[src/rtl/gray_seq_pkg.sv]
// Shared state encoding, default width and the one-bit-step helper for the Gray sweep controller.
package gray_seq_pkg;

  localparam int WIDTH_DEF = 4;

  typedef logic [1:0] state_t;

  localparam logic [1:0] ST_IDLE = 2'd0;
  localparam logic [1:0] ST_RUN  = 2'd1;
  localparam logic [1:0] ST_DONE = 2'd2;

  // True when exactly one bit is set; callers zero-extend narrower codes.
  function automatic logic single_bit_diff(input logic [15:0] diff);
    return (diff != 16'd0) && ((diff & (diff - 16'd1)) == 16'd0);
  endfunction

endpackage

[src/rtl/gray_seq_ctrl_b2g.sv]
// Purely combinational binary-to-reflected-Gray converter; no state, no handshake.
module binary_to_gray
  import gray_seq_pkg::*;
#(
  parameter int WIDTH = WIDTH_DEF
) (
  input  logic [WIDTH-1:0] bin_i,
  output logic [WIDTH-1:0] gray_o
);

  assign gray_o = bin_i ^ (bin_i >> 1);

endmodule

[src/rtl/gray_seq_ctrl.sv]
// Sweeps lo..hi (wrapping) presenting binary and Gray beats; first beat the cycle after start, held while out_ready=0.
// Optional GRAY_SEQ_CHECK_EN adds a sticky chk_err flag for non-unit Gray steps between transferred beats.
module gray_seq_ctrl
  import gray_seq_pkg::*;
#(
  parameter int WIDTH = WIDTH_DEF
) (
  input  logic             clk,
  input  logic             rst,
  input  logic             start,
  input  logic [WIDTH-1:0] lo,
  input  logic [WIDTH-1:0] hi,
  input  logic             out_ready,
  output logic             out_valid,
  output logic [WIDTH-1:0] bin_out,
  output logic [WIDTH-1:0] gray_out,
  output logic             busy,
  output logic             done
`ifdef GRAY_SEQ_CHECK_EN
  ,
  output logic             chk_err
`endif
);

  state_t           state_q, state_d;
  logic [WIDTH-1:0] cur_q, cur_d;
  logic [WIDTH-1:0] hi_q, hi_d;
  logic [WIDTH-1:0] gray_q, gray_d;

  // Converting the next value lets the Gray register land on the same edge as cur_q.
  binary_to_gray #(.WIDTH(WIDTH)) u_b2g (
    .bin_i  (cur_d),
    .gray_o (gray_d)
  );

  always_comb begin
    state_d = state_q;
    cur_d   = cur_q;
    hi_d    = hi_q;
    case (state_q)
      ST_IDLE: begin
        if (start) begin
          state_d = ST_RUN;
          cur_d   = lo;
          hi_d    = hi;
        end
      end
      ST_RUN: begin
        if (out_ready) begin
          if (cur_q == hi_q) state_d = ST_DONE;
          else               cur_d   = cur_q + WIDTH'(1);
        end
      end
      ST_DONE: state_d = ST_IDLE;
      default: state_d = ST_IDLE;
    endcase
  end

  always_ff @(posedge clk) begin
    if (rst) begin
      state_q <= ST_IDLE;
      cur_q   <= '0;
      hi_q    <= '0;
      gray_q  <= '0;
    end else begin
      state_q <= state_d;
      cur_q   <= cur_d;
      hi_q    <= hi_d;
      gray_q  <= gray_d;
    end
  end

  assign out_valid = (state_q == ST_RUN);
  assign busy      = (state_q != ST_IDLE);
  assign done      = (state_q == ST_DONE);
  assign bin_out   = cur_q;
  assign gray_out  = gray_q;

`ifdef GRAY_SEQ_CHECK_EN
  logic             xfer;
  logic [WIDTH-1:0] prev_gray_q;
  logic             have_prev_q;
  logic             chk_err_q;

  assign xfer = out_valid && out_ready;

  always_ff @(posedge clk) begin
    if (rst) begin
      prev_gray_q <= '0;
      have_prev_q <= 1'b0;
      chk_err_q   <= 1'b0;
    end else if ((state_q == ST_IDLE) && start) begin
      have_prev_q <= 1'b0;
      chk_err_q   <= 1'b0;
    end else if (xfer) begin
      prev_gray_q <= gray_q;
      have_prev_q <= 1'b1;
      if (have_prev_q && !single_bit_diff(16'(prev_gray_q ^ gray_q))) chk_err_q <= 1'b1;
    end
  end

  assign chk_err = chk_err_q;
`endif

endmodule

[config.mk]
export PLATFORM = asap7
export DESIGN_NAME = gray_seq_ctrl
export DESIGN_NICKNAME = d
export VERILOG_FILES = /design/src/rtl/gray_seq_pkg.sv /design/src/rtl/gray_seq_ctrl_b2g.sv /design/src/rtl/gray_seq_ctrl.sv
export SDC_FILE = /design/constraint.sdc
export NUM_CORES = 1
export LEC_CHECK = 0
export ABC_AREA = 1
export BUFFER_PORTS_ARGS = -buffer_cell BUFx3_ASAP7_75t_R
export CAP_MARGIN = 20
export CORE_MARGIN = 1
export CORE_UTILIZATION = 25
export CORNER = TC
export CTS_CLUSTER_DIAMETER = 20
export DETAILED_ROUTE_END_ITERATION = 7
export PLACE_DENSITY = 0.44
export SLEW_MARGIN = 25
export SYNTH_ARGS = -nofsm -noshare
export SYNTH_HDL_FRONTEND = slang
export SYNTH_SLANG_ARGS = --single-unit
[constraint.sdc]
# times in ps, capacitances in fF
create_clock -name clk -period 750 [get_ports clk]
set_input_delay 187.5 -clock clk [delete_from_list [all_inputs] [get_ports clk]]
set_output_delay 187.5 -clock clk [all_outputs]
set_load 0.5 [all_outputs]
==> flow_summary.toml, run 1 <==
[run_status]
outcome = "complete, no violations"

[sta]
period_needed_ps = 385
setup_viol = 0
report.final.slew_viol_count = 0
final_min_period_over_clock_period = 0.513
skew_ps = 3.73
relSlewSlack = 0.768
worst_pin_slew_ps = 74.1
whs_ps = 76.9
worst_slack_ps = 365
setup-tns-final_ps = 0
rsz0062_at_grt = "false"
fmax_mhz = 2600
hold_viol_final = 0

[grt]
grt_pass1_vias = 906
grt_max_degree = 10
gr-total-overflow = 0
grt_pass1_wl_um = 416
grt_use_total = 0.0387

[clocking]
cts.clk_slew.worst_paths_ps = 26
root_buffer = "BUFx2"
ctsHoldBuffers = 0
numCtsBuffers = 3
clk_path_buf_depth = 2
cts_tree = "done"
cts_htree_levels = 1
cts_setup_buffers = 0
cts_resized = 0
cts_sinks = 13
clk_latency_ps = 42

[final_layout]
final_cell_mix = "22 x BUFx3, 21 x INVx1, 14 x AOI21x1"
stdcell_area_um2 = 16.3
fill_cells = 264
final_util = 0.329
drive_above_1_share = 0.348
layout_commonest_cell = "BUFx3"
area_delta_synth_final_pct = 28.0
diodes = 0
final_nets = 145

[setup_path]
cp_data_arrival_time_ps = 197
cp.required_ps = 563
crit_path_start = "state_q[1]"
setup.worst_path.class = "reg -> out"
cp_max_fo = 6
endpoint_kind = "output port"
regToRegStartpoint = "bin_out[3]"
worstRegToRegCells = 8
worstSetupStartpointType = "flip-flop"

[hold_path]
hold_start = "hi_q[1]"
hold_class = "reg -> reg"
hold_depth = 2

[yosys]
ys_warn_count = 1
netlist_area_um2 = 12.8
syn_area_per_cell_um2 = 0.117
ys_seq_area_frac = 0.297
synth_cells = 109
synth.distinct_cells = 20
ys_seq_elements = 13
syn-num-nets = 121

[placed_design]
gp_congestion = 0.504
place.port_buffers = 22
dpl_cell_area_um2 = 15.9
place_ws_ps = 362
hpwl_um = 215

[drt]
post_drt_wl_per_cell_um = 1.33
drt_iter0_markers = 7
ant_nets = 0
first_pass_iters = 2
drc_errors = 0
routed_wl_um = 244
viasPerCell = 4.89
dr_total_vias = 900

[pwr]
ir_worst_vdd_mv = 0.599
power_density_nw_per_um2 = 3990
p_leak_nw = 13.2

[run]
max_cap_viol_count = 0

[die]
die_x_um = 9.14
ios = 23
dieArea_um2 = 83.6
start_util = 0.257
rows = 26
coreArea_um2 = 49.7
die_h_um = 9.14
worst paths after layout:
path | slack [ps] | endpoint
min reg2reg | 77 | hi_q[1]
max reg2reg | 474 | gray_out[1]
min | 77 | hi_q[1]
max | 365 | out_valid
sequential cells by signal (all words and copies together), names as in the netlist:
register,cells
bin_out,4
hi_q,4
gray_out,3
state_q,2
layout make-up:
| type | count | area (µm²) | share of cell area |
|---|---|---|---|
| multi-input combinational | 69 | 7.57 | 0.463 |
| clock buffer | 4 | 0.423 | 0.0259 |
| sequential | 13 | 3.79 | 0.232 |
| timing repair buffer | 22 | 1.92 | 0.118 |
| inverter | 24 | 1.11 | 0.0679 |
| tap | 52 | 1.52 | 0.0929 |
synth_stat cells, drive strengths merged:
| cell type | number | share of area |
|---|---|---|
| INV | 24 | 0.087 |
| AOI21 | 14 | 0.13 |
| DFFHQN | 13 | 0.30 |
| NOR2 | 10 | 0.073 |
| NAND2 | 9 | 0.062 |
| OAI21 | 9 | 0.082 |
| OA21 | 7 | 0.056 |
| AND2 | 4 | 0.027 |
| XNOR2 | 4 | 0.050 |
| XOR2 | 4 | 0.054 |
| AND3 | 3 | 0.021 |
| AO21 | 3 | 0.021 |
| BUF | 3 | 0.023 |
| AO22 | 1 | 0.010 |
| AO32 | 1 | 0.0091 |
critical path, cell delays in order (launching register included):
cell      delay [ps]
DFFHQNx1          75
INVx2             15
NOR2x1            35
BUFx3             29
routing by layer:
layer | global-route usage | up-vias | routed length [µm]
M7 | 0 | - | 0
M6 | 0 | 0 | 0
M5 | 0.0215 | 0 | 10
M4 | 0.0110 | 10 | 16
M3 | 0.0699 | 44 | 109
M2 | 0.0870 | 465 | 107
M1 | - | 381 | -
power by group:
part	switching [mW]	internal (mW)	total, mW
logic	0.0117	0.0110	0.0228
registers	0.00253	0.0233	0.0259
clock network	0.00681	0.00966	0.0165
kinds of logic (layout without fill, tap and decap cells):
| group | count (synthesis) | count (layout) | share of synthesized area |
|---|---|---|---|
| buf+inv | 27 | 50 | 0.110 |
| compound gates | 35 | 35 | 0.306 |
| simple gates | 26 | 26 | 0.183 |
| xor+xnor | 8 | 8 | 0.104 |
| flops | 13 | 13 | 0.297 |
through the flow:
step / std cells / total power, mW
detailed placement: 180 / 0.0497
global placement: 180 / 0.0498
global route: 184 / 0.0674
floorplan: 109 / 0.0444
CTS: 184 / 0.0657
finish: 184 / 0.0651
No activity file was read; power rests on OpenSTA's default activity.
==> run 2: changes to the inputs <==
--- a/config.mk
+++ b/config.mk
@@ -13,7 +13,7 @@
 export CORNER = TC
 export CTS_CLUSTER_DIAMETER = 20
 export DETAILED_ROUTE_END_ITERATION = 7
-export PLACE_DENSITY = 0.44
+export PLACE_DENSITY = 0.45
 export SLEW_MARGIN = 25
 export SYNTH_ARGS = -nofsm -noshare
 export SYNTH_HDL_FRONTEND = slang
==> constraint.sdc (replaced) <==
# times in ps, capacitances in fF
create_clock -name clk -period 350 [get_ports clk]
set_input_delay 87.5 -clock clk [delete_from_list [all_inputs] [get_ports clk]]
set_output_delay 87.5 -clock clk [all_outputs]
set_load 0.5 [all_outputs]
==> run 2 against run 1 <==
Net effect: utilization did not move; power grew 120%; sequential share of layout area unchanged; clock-buffer cell count stayed put; critical path type unchanged; critical endpoint unchanged.
==> flow_summary.toml, run 2 (synthesis gave the netlist of run 1 again) <==
[drt]
routed_wl_um = 239
drt_iter0_markers = 2
routed-wl-m3_um = 105
dr_wl_m4_um = 18
ant_nets = 0
dr_total_vias = 898
wl_m2_um = 105
viasPerCell = 4.88
post_drt_wl_per_cell_um = 1.30
drc_errors = 0
first_pass_iters = 3

[sta]
rsz0062_at_grt = "false"
fmax_mhz = 3500
hold_viol_final = 0
skew_ps = 3.61
relSlewSlack = 0.767
final_min_period_over_clock_period = 0.816
period_needed_ps = 285
worst_pin_slew_ps = 74.6
setup-tns-final_ps = 0
setup_viol = 0
report.final.slew_viol_count = 0

[run]
max_cap_viol_count = 0

[grt]
top_usage_layer = "M2"
use_m4 = 0.0192
use_m3 = 0.0721
grt_max_degree = 10
grt_use_total = 0.0381
grt_pass1_wl_um = 410
grtUsagem2 = 0.0794
gr-total-overflow = 0
grt_pass1_vias = 927

[clocking]
cts_setup_buffers = 0
cts_htree_levels = 1
ctsHoldBuffers = 0
cts_resized = 0
cts_sinks = 13
clk_path_buf_depth = 2
cts.clk_slew.worst_paths_ps = 27
clk_latency_ps = 43
numCtsBuffers = 3
cts_tree = "done"
root_buffer = "BUFx2"

[final_layout]
final_cell_mix = "22 x BUFx3, 21 x INVx1, 14 x AOI21x1"
area_delta_synth_final_pct = 28.0
final_nets = 145
drive_above_1_share = 0.348
stdcell_count = 184
diodes = 0
final_util = 0.329
layout_commonest_cell = "BUFx3"

[placed_design]
place.port_buffers = 22
dpl.cell_count = 180
gp_congestion = 0.494
hpwl_um = 210

[die]
coreArea_um2 = 49.7
dieArea_um2 = 83.6
start_util = 0.257
die_x_um = 9.14
die_h_um = 9.14
rows = 26
ios = 23

[pwr]
p_sw_frac = 0.326
ir_worst_vdd_mv = 1.36
power.internal_mw = 0.0943
pwr-share-clk = 0.257
power_density_nw_per_um2 = 8580
pwr-share-seq = 0.397
p_comb_frac = 0.346
p_sw_mw = 0.0457
p_leak_nw = 13.2

[setup_path]
cp_cell_sequence = "INVx2, NOR2x1, BUFx3"
worstRegToRegCells = 8
cp.required_ps = 263
endpoint_kind = "output port"
cp_max_fo = 6
setup.worst_path.class = "reg -> out"
slowest_stage = "DFFHQNx1"
path_buf_inv = 2
cp_num_cells = 3
cp_data_arrival_time_ps = 198
path_delay_family = "flip-flops"
max_stage_delay_ps = 75
worstSetupStartpointType = "flip-flop"

[hold_path]
hold_class = "in -> reg"
hold_depth = 2

[run_status]
outcome = "complete, no violations"
run 2: final timing paths:
path | from | end | slack [ps]
hold reg to reg | hi_q[1] | hi_q[1] | 79
setup / recovery | state_q[1] | out_valid | 65
hold / removal | hi[0] | hi_q[0] | 63
setup reg to reg | bin_out[3] | gray_out[1] | 77
run 2: power groups by stage:
stage          Sequential [mW]  Combinational [mW]  Clock [mW]
2_1_floorplan           0.0561              0.0391           0
5_1_grt                 0.0560              0.0515      0.0379
4_1_cts                 0.0556              0.0491      0.0367
3_5_place_dp            0.0575              0.0490           0
6_report                0.0556              0.0485      0.0360
3_3_place_gp            0.0574              0.0490           0
run 2: worst register-to-register path, stage by stage (launching register included):
cell      delay (ps)
DFFHQNx1          79
XOR2x1            38
NOR2x1            19
AOI21x1           27
AOI21x1           26
AOI21x1           30
INVx1             20
NAND2x1           12
AOI21x1           12
run 2: metrics by stage:
| stage | cell area, µm² | setup slack, ps | total power, mW | hold slack [ps] |
|---|---|---|---|---|
| 2_1_floorplan | 12.8 | 94.6 | 0.0952 | 75.4 |
| 3_3_place_gp | 15.9 | 64.3 | 0.106 | 78.8 |
| 3_5_place_dp | 15.9 | 62.7 | 0.107 | 81.0 |
| 4_1_cts | 16.3 | 62.5 | 0.141 | 61.0 |
| 5_1_grt | 16.3 | 56.6 | 0.145 | 59.5 |
| 6_report | 16.3 | 64.6 | 0.140 | 62.5 |
run 2: final cells by class:
type / count / area [µm²]
timing repair buffer: 22 / 1.92
multi-input combinational: 69 / 7.57
inverter: 24 / 1.11
tap: 52 / 1.52
clock buffer: 4 / 0.423
sequential: 13 / 3.79
fill: 271 / 33.3
run 2: metal layers:
layer / part of all wire / vias up
M3: 0.44 / 32
M4: 0.075 / 12
M2: 0.44 / 471
M6: 0 / 0
M5: 0.038 / 0
M1: - / 383
M7: 0 / -
